`src/rtl/shift_rotate_seq_if.sv`:
```
// rtl/shift_rotate_seq_if.sv - start/busy/done handshake and flag outputs of the shift/rotate unit
interface shift_rotate_seq_if #(
  parameter int WIDTH = 16,
  parameter int CNT_W = 5
);
  logic             start;
  logic [2:0]       op;
  logic [WIDTH-1:0] a;
  logic [CNT_W-1:0] cnt;
  logic             cin;
  logic             busy;
  logic             done;
  logic [WIDTH-1:0] r;
  logic             cout;
  logic             of;
  logic             zf;
  logic             sf;

  modport master (
    output start, op, a, cnt, cin,
    input  busy, done, r, cout, of, zf, sf
  );

  modport slave (
    input  start, op, a, cnt, cin,
    output busy, done, r, cout, of, zf, sf
  );
endinterface

```
`src/rtl/shift_rotate_seq.sv`:
```
// rtl/shift_rotate_seq.sv - multi-cycle ROL/ROR/RCL/RCR/SHL/SHR/SAR unit, up to STEP bits per clock
module shift_rotate_seq #(
  parameter int WIDTH = 16,
  parameter int CNT_W = 5,
  parameter int STEP  = 1
) (
  input  logic          clk,
  input  logic          rst_n,
  shift_rotate_seq_if.slave bus
);

  localparam logic [2:0] OP_ROL = 3'b000;
  localparam logic [2:0] OP_ROR = 3'b001;
  localparam logic [2:0] OP_RCL = 3'b010;
  localparam logic [2:0] OP_RCR = 3'b011;
  localparam logic [2:0] OP_SHL = 3'b100;
  localparam logic [2:0] OP_SHR = 3'b101;
  localparam logic [2:0] OP_SAR = 3'b110;

  typedef enum logic [1:0] {S_IDLE, S_RUN, S_DONE} state_t;

  state_t           state, state_nxt;
  logic [2:0]       wop;
  logic [WIDTH-1:0] wr;
  logic             wcf;
  logic [CNT_W-1:0] rem;
  logic             a_msb;
  logic             accept;
  logic [WIDTH:0]   acc;
  logic [WIDTH-1:0] step_r;
  logic             step_cf;
  logic             step_of;
  logic [CNT_W-1:0] k;
  logic [CNT_W-1:0] rem_nxt;
  logic             last;
  logic [WIDTH-1:0] res_r;
  logic             res_cout, res_of, res_zf, res_sf;

  // One single-bit step; result packed as {cf, value}. Pass (111) leaves both untouched.
  function automatic logic [WIDTH:0] shift1(input logic [2:0] op, input logic [WIDTH-1:0] v,
                                            input logic cf);
    case (op)
      OP_ROL:  return {v[WIDTH-1], v[WIDTH-2:0], v[WIDTH-1]};
      OP_ROR:  return {v[0], v[0], v[WIDTH-1:1]};
      OP_RCL:  return {v[WIDTH-1], v[WIDTH-2:0], cf};
      OP_RCR:  return {v[0], cf, v[WIDTH-1:1]};
      OP_SHL:  return {v[WIDTH-1], v[WIDTH-2:0], 1'b0};
      OP_SHR:  return {v[0], 1'b0, v[WIDTH-1:1]};
      OP_SAR:  return {v[0], v[WIDTH-1], v[WIDTH-1:1]};
      default: return {cf, v};
    endcase
  endfunction

  assign accept = bus.start && (state != S_RUN);

  always_comb begin
    acc = {wcf, wr};
    for (int i = 0; i < STEP; i++) begin
      if (CNT_W'(i) < rem) acc = shift1(wop, acc[WIDTH-1:0], acc[WIDTH]);
    end
    step_r  = acc[WIDTH-1:0];
    step_cf = acc[WIDTH];
    k       = (rem < CNT_W'(STEP)) ? rem : CNT_W'(STEP);
    rem_nxt = rem - k;
    last    = (rem_nxt == '0);
  end

  always_comb begin
    case (wop)
      OP_ROL, OP_RCL, OP_SHL: step_of = step_r[WIDTH-1] ^ step_cf;
      OP_ROR, OP_RCR:         step_of = step_r[WIDTH-1] ^ step_r[WIDTH-2];
      OP_SHR:                 step_of = a_msb;
      default:                step_of = 1'b0;
    endcase
  end

  always_ff @(posedge clk or negedge rst_n) begin
    if (!rst_n) state <= S_IDLE;
    else        state <= state_nxt;
  end

  always_comb begin
    state_nxt = state;
    case (state)
      S_IDLE, S_DONE: begin
        if (accept) state_nxt = (bus.cnt == '0) ? S_DONE : S_RUN;
        else        state_nxt = S_IDLE;
      end
      S_RUN:   if (last) state_nxt = S_DONE;
      default: state_nxt = S_IDLE;
    endcase
  end

  always_comb begin
    bus.busy = (state == S_RUN);
    bus.done = (state == S_DONE);
  end

  always_ff @(posedge clk or negedge rst_n) begin
    if (!rst_n) begin
      wop   <= '0;
      wr    <= '0;
      wcf   <= 1'b0;
      rem   <= '0;
      a_msb <= 1'b0;
    end else if (accept) begin
      wop   <= bus.op;
      wr    <= bus.a;
      wcf   <= bus.cin;
      rem   <= bus.cnt;
      a_msb <= bus.a[WIDTH-1];
    end else if (state == S_RUN) begin
      wr  <= step_r;
      wcf <= step_cf;
      rem <= rem_nxt;
    end
  end

  // Visible results change only on the edge that enters DONE.
  always_ff @(posedge clk or negedge rst_n) begin
    if (!rst_n) begin
      res_r    <= '0;
      res_cout <= 1'b0;
      res_of   <= 1'b0;
      res_zf   <= 1'b0;
      res_sf   <= 1'b0;
    end else if (accept && bus.cnt == '0) begin
      res_r    <= bus.a;
      res_cout <= bus.cin;
      res_of   <= 1'b0;
      res_zf   <= (bus.a == '0);
      res_sf   <= bus.a[WIDTH-1];
    end else if (state == S_RUN && last) begin
      res_r    <= step_r;
      res_cout <= step_cf;
      res_of   <= step_of;
      res_zf   <= (step_r == '0);
      res_sf   <= step_r[WIDTH-1];
    end
  end

  assign bus.r    = res_r;
  assign bus.cout = res_cout;
  assign bus.of   = res_of;
  assign bus.zf   = res_zf;
  assign bus.sf   = res_sf;

endmodule

```
`src/flat_wrapper.sv`:
```
// flat-port wrapper written by rule: the top's interface ports become plain ports
module shift_rotate_seq_flat 
#(
  parameter int WIDTH = 16,
  parameter int CNT_W = 5,
  parameter int STEP  = 1
)
  (clk, rst_n, bus_start, bus_op, bus_a, bus_cnt, bus_cin, bus_busy, bus_done, bus_r, bus_cout, bus_of, bus_zf, bus_sf);
  shift_rotate_seq_if #(.WIDTH(WIDTH), .CNT_W(CNT_W)) bus_i ();
  input  logic clk;
  input  logic rst_n;
  input wire logic [$bits(bus_i.start)-1:0] bus_start;
  input wire logic [$bits(bus_i.op)-1:0] bus_op;
  input wire logic [$bits(bus_i.a)-1:0] bus_a;
  input wire logic [$bits(bus_i.cnt)-1:0] bus_cnt;
  input wire logic [$bits(bus_i.cin)-1:0] bus_cin;
  output wire logic [$bits(bus_i.busy)-1:0] bus_busy;
  output wire logic [$bits(bus_i.done)-1:0] bus_done;
  output wire logic [$bits(bus_i.r)-1:0] bus_r;
  output wire logic [$bits(bus_i.cout)-1:0] bus_cout;
  output wire logic [$bits(bus_i.of)-1:0] bus_of;
  output wire logic [$bits(bus_i.zf)-1:0] bus_zf;
  output wire logic [$bits(bus_i.sf)-1:0] bus_sf;
  assign bus_i.start = bus_start;
  assign bus_i.op = bus_op;
  assign bus_i.a = bus_a;
  assign bus_i.cnt = bus_cnt;
  assign bus_i.cin = bus_cin;
  assign bus_busy = bus_i.busy;
  assign bus_done = bus_i.done;
  assign bus_r = bus_i.r;
  assign bus_cout = bus_i.cout;
  assign bus_of = bus_i.of;
  assign bus_zf = bus_i.zf;
  assign bus_sf = bus_i.sf;
  shift_rotate_seq #(.WIDTH(WIDTH), .CNT_W(CNT_W), .STEP(STEP)) u_core (.clk(clk), .rst_n(rst_n), .bus(bus_i));
endmodule
```
`config.mk`:
```
export PLATFORM = asap7
export DESIGN_NAME = shift_rotate_seq_flat
export DESIGN_NICKNAME = d
export VERILOG_FILES = /design/src/rtl/shift_rotate_seq_if.sv /design/src/rtl/shift_rotate_seq.sv /design/src/flat_wrapper.sv
export SDC_FILE = /design/constraint.sdc
export NUM_CORES = 1
export LEC_CHECK = 0
export ABC_AREA = 1
export CORE_UTILIZATION = 55
export CORNER = BC
export CTS_CLUSTER_DIAMETER = 20
export DETAILED_ROUTE_END_ITERATION = 16
export DONT_BUFFER_PORTS = 1
export HOLD_SLACK_MARGIN = 6.0
export PLACE_DENSITY = 0.73
export SLEW_MARGIN = 20
export SYNTH_ARGS = -nofsm -noshare
export SYNTH_HDL_FRONTEND = slang
export SYNTH_SLANG_ARGS = --single-unit
```
`constraint.sdc`:
```
# times in ps, capacitances in fF
create_clock -name clk -period 295 [get_ports clk]
set_input_delay 59 -clock clk [delete_from_list [all_inputs] [get_ports clk]]
set_output_delay 59 -clock clk [all_outputs]
set_load 5 [all_outputs]
```
==> key figures, run 1 <==
Run status
  • Status: finished, final reports clean

Route
  • Vias/cell: 7.31
  • Routed WL: 972 microns
  • WL/cell: a little over 2 microns
  • DR iter-0 viols: 98
  • Final ANT Viol Nets: 0
  • DRC: 0
  • DR pass1 iterations: 5
  • Via count: 3430

Die
  • Initial Util: 55.6%
  • Ports: 50
  • Die height: ~11 microns
  • Core footprint: ~85 sq um
  • Num rows: 34
  • Die width: 11.3 microns
  • Die area: 127 sq um

Synth
  • Ys Warns: 1
  • Sequential area share after synthesis: 37.8%
  • Syn avg cell area: 0.130 sq um
  • Fraction of registers with async set/reset: 100%
  • Post-synth top cells: 63 x INVx1, 47 x DFFASRHQNx1, 34 x AO221x1, 33 x NAND2x1, 29 x OAI21x1
  • Post-synth top area share: between 30% and 40%
  • Gate Count Post-Synth: ~360
  • Netlist cell types: 28
  • Count leader, synth: INVx1
  • Post-Syn Area: 47.2 sq um
  • Cell taking the most area after synthesis: DFFASRHQNx1
  • Main synth FF type: DFFASRHQNx1
  • Top cells by area, synth: DFFASRHQNx1 38%, AO221x1 11%, OAI21x1 7.2%
  • Yosys reg bits: 47

GRT
  • First-pass GRT wire length: 1550 microns
  • GRT Total Usage: 9.77%
  • Vias in the first global route: 3124
  • Pin count of the biggest net entering global routing: 48
  • Grt total ovfl: 0

STA
  • TNS Setup: 0 ps
  • Slew HR: around 48%
  • Clock skew: 4.55 ps
  • Fin crit share: between 80% and 90%
  • Fmax: approximately 4 GHz
  • Minimum clock period: around 250 ps
  • RSZ-0062 raised after global routing: false
  • Final number of hold-violating endpoints: 0
  • Worst-margin pin slew: 167 ps
  • Max-slew violations: 0
  • Final setup viols: 0
  • Hold Slack: around 16 ps

Placed design
  • Dpl hpwl: approximately 720 microns
  • # placed instances: 461
  • Placed Area: 49.9 sq um
  • I/O Buffers: 0
  • Gpl congestion: 0.585

Clocking
  • Clock-pin slew on the worst setup and hold paths: 30 ps
  • CTS Buf Count: 5
  • Worst-case clock buffer depth: 2
  • Setup Buffers After CTS: 0
  • Root Buffer: BUFx2
  • Skew-Pair Late Insertion Delay: about 42 ps
  • CTS resizes: 0
  • TritonCTS clock tree: done
  • Post-CTS Hold Fix Bufs: 1
  • H-tree depth: 2
  • Clk sinks: 47

Power
  • Leakage power: around 22 nW
  • Max VDD drop: 0.00708 V
  • Cell area power density: 33100 nW/um^2

Critical path
  • Worst setup path category: flip-flop to flip-flop
  • CP arrival: 280 ps
  • Crit path max fanout: 11
  • Setup crit start kind: flip-flop
  • FF-to-FF setup slack: roughly 43 ps
  • CP Capture Type: flip-flop
  • WP data required: roughly 320 ps

Final layout
  • Ratio of cells with drive above 1 in the final layout: 12.0%
  • Post-layout nets: 429
  • Diodes inserted: 0
  • Finished Cell Area: 50.5 sq um
  • Fin cells: ~470
  • Area Overhead vs Synth: 7.05%

Run
  • Max-cap check violation count: 0

Worst hold path
  • HP Class: input pin to flip-flop
power breakdown:
group	internal [mW]	switching [mW]	total [mW]
sequential	0.381	0.109	0.490
clock	0.0294	0.0754	0.105
combinational	0.374	0.703	1.08
total	0.785	0.887	1.67
cell families after synthesis:
kind of cell	count (synthesis)	share of synthesized area, %
DFF	47	37.8
other	1	0.0927
AOI/OAI and AO/OA	101	26.5
buffers and inverters	88	9.92
and+or+nand+nor	126	25.7
worst max-delay path: stages, from the launching register on:
cell and delay (ps):
DFFASRHQNx1 62, NAND2x2 20, NOR2x2 17, AOI21x1 19
BUFx3 28, AO21x1 17, NAND2x1 15, INVx1 13
OAI21x1 10, NAND2x1 12, AOI21x1 10, OAI21x1 10
layout make-up:
type	count	area (sq um)
fill	476	34.3
multi-input combinational	227	24.6
sequential	47	17.8
inverter	68	3.08
tie	47	2.06
tap	68	1.98
clock buffer	6	0.437
timing repair buffer	5	0.423
clock inverter	1	0.0729
per-layer routing:
metal  routed length, microns  GRT usage, %
M3                        435          18.3
M4                        143          3.07
M6                          0             0
M7                          0             0
M2                        350          23.8
M5                         43          2.95
registers in the layout (all words and copies together), names as in the netlist:
| signal | count |
|---|---|
| u_core.wr | 16 |
| u_core.bus.r | 16 |
| u_core.bus.of | 1 |
| u_core.bus.zf | 1 |
| u_core.bus.cout | 1 |
| u_core.a_msb | 1 |
| u_core.rem | 5 |
| u_core.wop | 3 |
| u_core.state | 2 |
| u_core.wcf | 1 |
path summary, 6_finish.rpt:
| path | from | endpoint | cells after the start |
|---|---|---|---|
| max reg2reg | u_core.rem[2] | u_core.bus.of | 11 |
| max in group asynchronous | rst_n | u_core.a_msb | 1 |
| min | bus_cnt[4] | u_core.rem[4] | 1 |
| max | u_core.rem[2] | u_core.bus.of | 11 |
| min in group asynchronous | rst_n | u_core.bus.r[7] | 1 |
| min reg2reg | u_core.a_msb | u_core.a_msb | 2 |
placed cells by master, fill, tap and decap left out, types with 5 or more instances in the layout:
cell          n
TIEHIx1      47
AO221x1      34
AND3x1       20
OR4x1         8
BUFx2         7
NAND2x1      33
AO21x1       12
DFFASRHQNx1  47
OAI21x1      29
NOR2x1       27
NAND3x1       5
AOI21x1      11
INVx1        63
AND2x2       21
AO32x1        5
per-stage QoR:
step | util, % | worst slack (ps) | total power, mW
2_1_floorplan | - | 75.5 | 1.49
3_3_place_gp | 58.9 | 52.1 | 1.56
3_5_place_dp | 58.9 | 45.6 | 1.56
4_1_cts | 59.6 | 43.8 | 1.67
5_1_grt | 59.6 | 32.6 | 1.74
6_report | 59.6 | 43.0 | 1.67
Power figures use the tool's default switching activity.
==> inputs of run 2 (changes only) <==
- BUFFER_PORTS_ARGS: unset -> -buffer_cell BUFx4_ASAP7_75t_R
- DONT_BUFFER_PORTS: 1 -> unset
- PLACE_DENSITY: 0.73 -> 0.78
==> run 2 against run 1 <==
Via count increased by 6.9%; critical path depth fell by 6; worst setup slack worse by 23 ps; worst hold slack improved by 10 ps; non-clock buffer count increased by 51; total power increased by 8.1%; sequential power about the same; register-to-register slack is essentially flat; cell count increased by 11%.
==> key figures, run 2 (synthesis gave the netlist of run 1 again) <==
Run status
  • Status: finished, final reports clean (unchanged)

Route
  • DR iter-0 viols: 160 (was 98)
  • DRC: 0 (unchanged)
  • DR pass1 iterations: 4 (was 5)
  • Final ANT Viol Nets: 0 (unchanged)
  • Routed WL: 1020 microns (was 972 microns)
  • Via count: 3667 (was 3430)
  • WL/cell: 1.95 microns (was 2.07 microns)
  • Vias/cell: 7.04 (was 7.31)

STA
  • Final setup viols: 0 (unchanged)
  • Slew HR: 69.4% (was 47.8%)
  • RSZ-0062 raised after global routing: false (unchanged)
  • Fin crit share: 93.1% (was 85.4%)
  • Max-slew violations: 0 (unchanged)
  • Fmax: 3.64 GHz (was 3.97 GHz)
  • Final number of hold-violating endpoints: 0 (unchanged)
  • TNS Setup: 0 ps (unchanged)
  • Final worst setup slack: 20.4 ps (was 43.0 ps)
  • Worst-margin pin slew: 97.9 ps (was 167 ps)
  • Minimum clock period: 275 ps (was 252 ps)
  • Clock skew: 4.97 ps (was 4.55 ps)

Critical path
  • Most used cell, CP: INVx1
  • FF-to-FF Start: u_core.state[0] (was u_core.rem[2])
  • Worst setup path category: flip-flop to output pin (was flip-flop to flip-flop)
  • CP startpoint: u_core.state[0] (was u_core.rem[2])
  • WP data required: 236 ps (was 323 ps)
  • Slowest CP cell: DFFASRHQNx1 (unchanged)
  • Reg-to-reg endpoint: u_core.bus.zf (was u_core.bus.of)
  • CP arrival: 216 ps (was 280 ps)
  • Worst path cell trace: INVx1 > NAND2x1 > INVx1 > BUFx3 > BUFx4 (was NAND2x2 > NOR2x2 > AOI21x1 > BUFx3 > AO21x1 > NAND2x1 > INVx1 > OAI21x1 > NAND2x1 > AOI21x1 > OAI21x1)
  • Critical Path End: bus_busy (was u_core.bus.of)
  • Setup crit start kind: flip-flop (unchanged)
  • R2r worst-path depth: 9 (was 11)
  • FF-to-FF setup slack: 43 ps (about the same)
  • Crit path max fanout: 11 (unchanged)
  • CP Capture Type: output pin (was flip-flop)
  • Crit-path max cell delay: 50 ps (was 62 ps)

Power
  • Overall Power: 1.81 mW (was 1.67 mW)
  • Leakage power: 26.2 nW (was 22.0 nW)
  • Max VDD drop: 0.00852 V (was 0.00708 V)
  • Cell area power density: 32300 nW/um^2 (was 33100 nW/um^2)

GRT
  • GRT M4 Usage: 2.97% (was 3.07%)
  • Top Usage Layer GRT: M2 (unchanged)
  • First-pass GRT wire length: 1660 microns (was 1550 microns)
  • Grt total ovfl: 0 (unchanged)
  • GRT Total Usage: 10.4% (was 9.77%)
  • M3 usage: 21.0% (was 18.3%)
  • Pin count of the biggest net entering global routing: 48 (unchanged)
  • Vias in the first global route: 3358 (was 3124)
  • M2 usage: 24.6% (was 23.8%)

Run
  • Max-cap check violation count: 0 (unchanged)

Final layout
  • Finished Cell Area: 55.9 sq um (was 50.5 sq um)
  • Commonest cells after routing, fill and taps aside: 63 x INVx1, 49 x BUFx4, 47 x DFFASRHQNx1, 47 x TIEHIx1, 34 x AO221x1 (was 63 x INVx1, 47 x DFFASRHQNx1, 47 x TIEHIx1, 34 x AO221x1, 33 x NAND2x1)
  • Fin cells: 521 (was 469)
  • Ratio of cells with drive above 1 in the final layout: 22.1% (was 12.0%)
  • Most common cell after layout, fill and taps aside: INVx1 (unchanged)
  • Area Overhead vs Synth: 18.6% (was 7.05%)
  • Diodes inserted: 0 (unchanged)
  • Post-layout nets: 480 (was 429)

Die
  • Die width: 11.3 microns (unchanged)
  • Initial Util: 55.6% (unchanged)
  • Core footprint: 84.8 sq um (unchanged)
  • Ports: 50 (unchanged)
  • Die area: 127 sq um (unchanged)
  • Die height: 11.3 microns (unchanged)
  • Num rows: 34 (unchanged)

Placed design
  • Placed Area: 55.2 sq um (was 49.9 sq um)
  • Dpl hpwl: 773 microns (was 722 microns)
  • Gpl congestion: 0.611 (was 0.585)
  • Worst slack, placed: 50.0 ps (was 45.6 ps)
  • I/O Buffers: 49 (was 0)
  • # placed instances: 513 (was 461)

Clocking
  • Clk sinks: 47 (unchanged)
  • CTS Buf Count: 5 (unchanged)
  • H-tree depth: 2 (unchanged)
  • Root Buffer: BUFx2 (unchanged)
  • Clock-pin slew on the worst setup and hold paths: 33 ps (was 30 ps)
  • Setup Buffers After CTS: 0 (unchanged)
  • CTS resizes: 0 (unchanged)
  • Skew-Pair Late Insertion Delay: 42 ps (about the same)
  • Post-CTS Hold Fix Bufs: 0 (was 1)
  • Worst-case clock buffer depth: 2 (unchanged)
  • TritonCTS clock tree: done (unchanged)

Worst hold path
  • HP Class: input pin to async pin (was input pin to flip-flop)
## run 2: final cells by class
cell class | instances | area, sq um
Fill cell | 496 | 28.8
Timing Repair Buffer | 56 | 5.61
Clock buffer | 7 | 0.671
Sequential cell | 47 | 17.8
Clock inverter | 1 | 0.0875
Tie cell | 47 | 2.06
Multi-Input combinational cell | 227 | 24.6
Tap cell | 68 | 1.98
Inverter | 68 | 3.08
## run 2: worst min-delay path by stage
stage | slack (ps) | end | start | cells after the start
final | 26 | u_core.bus.r[8] | rst_n | 1
after global routing | 26 | u_core.bus.r[8] | rst_n | 1
after CTS | 28 | u_core.bus.r[8] | rst_n | 1
after detailed placement | 49 | u_core.rem[2] | u_core.rem[2] | 1
after global placement | 48 | u_core.rem[2] | u_core.rem[2] | 1
after floorplan | 42 | u_core.a_msb | rst_n | 0
## run 2: metal layers
metal  up-vias  routed length (microns)
M4          34                      133
M5           0                       26
M3         309                      495
M7           -                        0
M1        1365                        -
M6           0                        0
M2        1959                      362
## run 2: metrics by stage
stage	hold WS (ps)	utilization (%)
finish	25.6	66.0
floorplan	42.1	-
global route	26.2	66.0
CTS	27.6	66.0
detailed placement	49.0	65.1
global placement	48.5	65.1
## run 2: critical path, delay by kind of cell, from the launching register on
family / cells / cell delay [ps]
buf+inv: 4 / 89
flops: 1 / 50
simple gates: 1 / 31
## run 2: power breakdown
part           switching (mW)  leakage, nW  internal [mW]
sequential              0.110         5.25          0.381
clock                  0.0800        0.554         0.0529
combinational           0.725         20.4          0.459
==> inputs of run 3 (changes only) <==
- ABC_AREA: 1 -> 0
==> run 3 against run 2 <==
Critical path depth stayed put; register-to-register slack worse by 5 ps; count of clock-buffer cells in the layout is 2 lower; design area is 2.3% higher; clock power is 5% lower; global-route usage is 0.83 points higher; wire length is 14% higher; fmax is 2.8% lower; sequential share of layout area is 0.72 points lower; largest cell class unchanged.
==> key figures, run 3 <==
Route
  • DR pass1 iterations: 4 (unchanged)
  • Final ANT Viol Nets: 0 (unchanged)
  • Via count: 4032 (was 3667)
  • DRC: 0 (unchanged)
  • Routed WL: 1160 microns (was 1020 microns)
  • DR iter-0 viols: 140 (was 160)
  • Vias/cell: 7.68 (was 7.04)
  • WL/cell: 2.21 microns (was 1.95 microns)

Critical path
  • CP arrival: 224 ps (was 216 ps)
  • Worst path cell trace: INVx1 > NAND2x1 > INVx1 > BUFx3 > BUFx4 (unchanged)
  • Most used cell, CP: INVx1 (unchanged)
  • CP Capture Type: output pin (unchanged)
  • Crit-path max cell delay: 51 ps (was 50 ps)
  • Crit path max fanout: 15 (was 11)
  • Worst setup path category: flip-flop to output pin (unchanged)
  • WP data required: 236 ps (about the same)
  • Setup crit start kind: flip-flop (unchanged)
  • Slowest CP cell: DFFASRHQNx1 (unchanged)

STA
  • Fmax: 3.54 GHz (was 3.64 GHz)
  • Final setup viols: 0 (unchanged)
  • Slew HR: 66.5% (was 69.4%)
  • Fin crit share: 95.8% (was 93.1%)
  • Worst-margin pin slew: 107 ps (was 97.9 ps)
  • Max-slew violations: 0 (unchanged)
  • Clock skew: 5.28 ps (was 4.97 ps)
  • Minimum clock period: 283 ps (was 275 ps)
  • Final number of hold-violating endpoints: 0 (unchanged)
  • RSZ-0062 raised after global routing: false (unchanged)
  • TNS Setup: 0 ps (unchanged)

Clocking
  • Skew-Pair Late Insertion Delay: 44 ps (was 42 ps)
  • TritonCTS clock tree: done (unchanged)
  • Root Buffer: BUFx2 (unchanged)
  • Setup Buffers After CTS: 0 (unchanged)
  • Worst-case clock buffer depth: 2 (unchanged)
  • Clock-pin slew on the worst setup and hold paths: 37 ps (was 33 ps)
  • Clk sinks: 47 (unchanged)
  • CTS Buf Count: 5 (unchanged)
  • H-tree depth: 2 (unchanged)
  • Post-CTS Hold Fix Bufs: 0 (unchanged)
  • CTS resizes: 0 (unchanged)

Power
  • Max VDD drop: 0.00857 V (was 0.00852 V)
  • P_sw: 965 uW (was 915 uW)
  • Sequential Power Share: 26.6% (was 27.1%)
  • Clock share of power: 6.2% (was 7.4%)
  • Leakage power: 28.3 nW (was 26.2 nW)
  • Cell-internal power: 1.10 mW (was 893 uW)
  • Gate power share: 67.2% (was 65.5%)
  • Overall Power: 2.06 mW (was 1.81 mW)
  • Sw Ratio: 46.8% (was 50.6%)
  • Cell area power density: 36000 nW/um^2 (was 32300 nW/um^2)

Synth
  • Ys Warns: 1 (unchanged)
  • Netlist cell types: 32 (was 28)
  • Post-synth top cells: 47 x DFFASRHQNx1, 39 x INVx1, 31 x AO21x1, 28 x OR3x1, 27 x BUFx2 (was 63 x INVx1, 47 x DFFASRHQNx1, 34 x AO221x1, 33 x NAND2x1, 29 x OAI21x1)
  • Fraction of registers with async set/reset: 100% (unchanged)
  • Adder-Cell Fraction of Synth Area: 0% (unchanged)
  • Syn avg cell area: 0.131 sq um (was 0.130 sq um)
  • Compound-Gate Fraction of Synth Area: 30.2% (was 26.5%)
  • Post-Syn Area: 48.5 sq um (was 47.2 sq um)
  • Cell taking the most area after synthesis: DFFASRHQNx1 (unchanged)
  • XOR/XNOR Fraction of Synth Area: 0.331% (was 0%)
  • Sequential area share after synthesis: 36.8% (was 37.8%)
  • Post-synthesis simple-gate area fraction: 24.8% (was 25.7%)
  • Count leader, synth: DFFASRHQNx1 (was INVx1)
  • Post-synth top area share: 36.8% (was 37.8%)
  • Gate Count Post-Synth: 371 (was 363)
  • Top cells by area, synth: DFFASRHQNx1 37%, OA211x2 6.3%, AO21x1 5.6% (was DFFASRHQNx1 38%, AO221x1 11%, OAI21x1 7.2%)
  • Yosys reg bits: 47 (unchanged)
  • Combinational family with the most area after synthesis: compound AO/OA/AOI/OAI gates (unchanged)
  • Main synth FF type: DFFASRHQNx1 (unchanged)

Die
  • Num rows: 34 (unchanged)
  • Die area: 130 sq um (was 127 sq um)
  • Ports: 50 (unchanged)
  • Die height: 11.4 microns (was 11.3 microns)
  • Core footprint: 85.8 sq um (was 84.8 sq um)
  • Die width: 11.4 microns (was 11.3 microns)
  • Initial Util: 56.5% (was 55.6%)

GRT
  • GRT Total Usage: 11.2% (was 10.4%)
  • First-pass GRT wire length: 1820 microns (was 1660 microns)
  • Grt total ovfl: 0 (unchanged)
  • Pin count of the biggest net entering global routing: 48 (unchanged)
  • Vias in the first global route: 3649 (was 3358)

Final layout
  • Area Overhead vs Synth: 18.0% (was 18.6%)
  • Commonest cells after routing, fill and taps aside: 49 x BUFx4, 47 x DFFASRHQNx1, 47 x TIEHIx1, 39 x INVx1, 31 x AO21x1 (was 63 x INVx1, 49 x BUFx4, 47 x DFFASRHQNx1, 47 x TIEHIx1, 34 x AO221x1)
  • Diodes inserted: 0 (unchanged)
  • Most common cell after layout, fill and taps aside: BUFx4 (was INVx1)
  • Ratio of cells with drive above 1 in the final layout: 30.2% (was 22.1%)
  • Post-layout nets: 484 (was 480)
  • Final Util: 66.7% (was 66.0%)

Worst hold path
  • HP Class: input pin to async pin (unchanged)

Run
  • Max-cap check violation count: 0 (unchanged)

Placed design
  • I/O Buffers: 49 (unchanged)
  • Gpl congestion: 0.558 (was 0.611)
  • Dpl hpwl: 849 microns (was 773 microns)

Run status
  • Status: finished, final reports clean (unchanged)
[run 3: changes by cell type in the layout (fill, tap and decap cells not counted), sizes merged, moves of 9 or more]
cell   change
AO21      +19
AO221     -21
INV       -28
NAND2     -15
NOR2       -9
OA21      +10
OA211     +26
OAI21     -22
OR3       +27
[run 3: worst paths after layout]
kind	depth (start not counted)	endpoint	startpoint	slack, ps
setup reg to reg	6	u_core.bus.zf	u_core.rem[1]	38
min in group clk	3	u_core.bus.r[3]	bus_a[3]	30
hold reg to reg	1	u_core.bus.r[11]	u_core.bus.r[11]	41
setup / recovery	5	bus_busy	u_core.state[0]	12
hold / removal	1	u_core.state[1]	rst_n	21
max in group asynchronous	1	u_core.wr[10]	rst_n	243
[run 3: cell families (layout without fill, tap and decap cells)]
group	count (synthesis)	after routing
compound gates	126	126
xor+xnor	1	1
buf+inv	67	107
flops	47	47
other cells	1	47
simple gates	129	129
[run 3: final cells by class]
cell class	instances	area, sq um
multi-input combinational	256	26.8
clock buffer	5	0.365
tie	47	2.06
timing repair buffer	60	5.96
tap	68	1.98
sequential	47	17.8
inverter	39	1.71
fill	460	28.5
clock inverter	3	0.539
[run 3: per-layer routing]
layer	routed length, microns	global-route usage (%)	vias to the layer above
M1	-	-	1469
M4	134	3.10	37
M6	0	0	0
M7	0	0	-
M5	35	2.72	0
M2	395	25.5	2212
M3	593	23.1	314
[run 3: power by group through the flow]
stage                     clock network, mW  registers [mW]  logic (mW)
after floorplan                           0           0.526        1.18
after detailed placement                  0           0.555        1.37
after global placement                    0           0.552        1.36
after global routing                  0.135           0.557        1.43
after CTS                             0.128           0.547        1.38
final                                 0.127           0.549        1.39
[run 3: worst max-delay path: cells and delay by family (launching register included)]
| family | cells | cell delay (ps) |
|---|---|---|
| DFF | 1 | 51 |
| and+or+nand+nor | 1 | 15 |
| buffers and inverters | 4 | 106 |
[run 3: per-stage QoR]
step / cell area (sq um) / cells / worst slack, ps / hold slack [ps]
floorplan: 50.5 / 417 / 75.9 / 38.0
global placement: 56.3 / 517 / 49.3 / 40.8
detailed placement: 56.3 / 517 / 44.1 / 40.9
CTS: 57.2 / 525 / 15.9 / 25.0
global route: 57.2 / 525 / 3.32 / 21.3
finish: 57.2 / 525 / 12.5 / 20.5
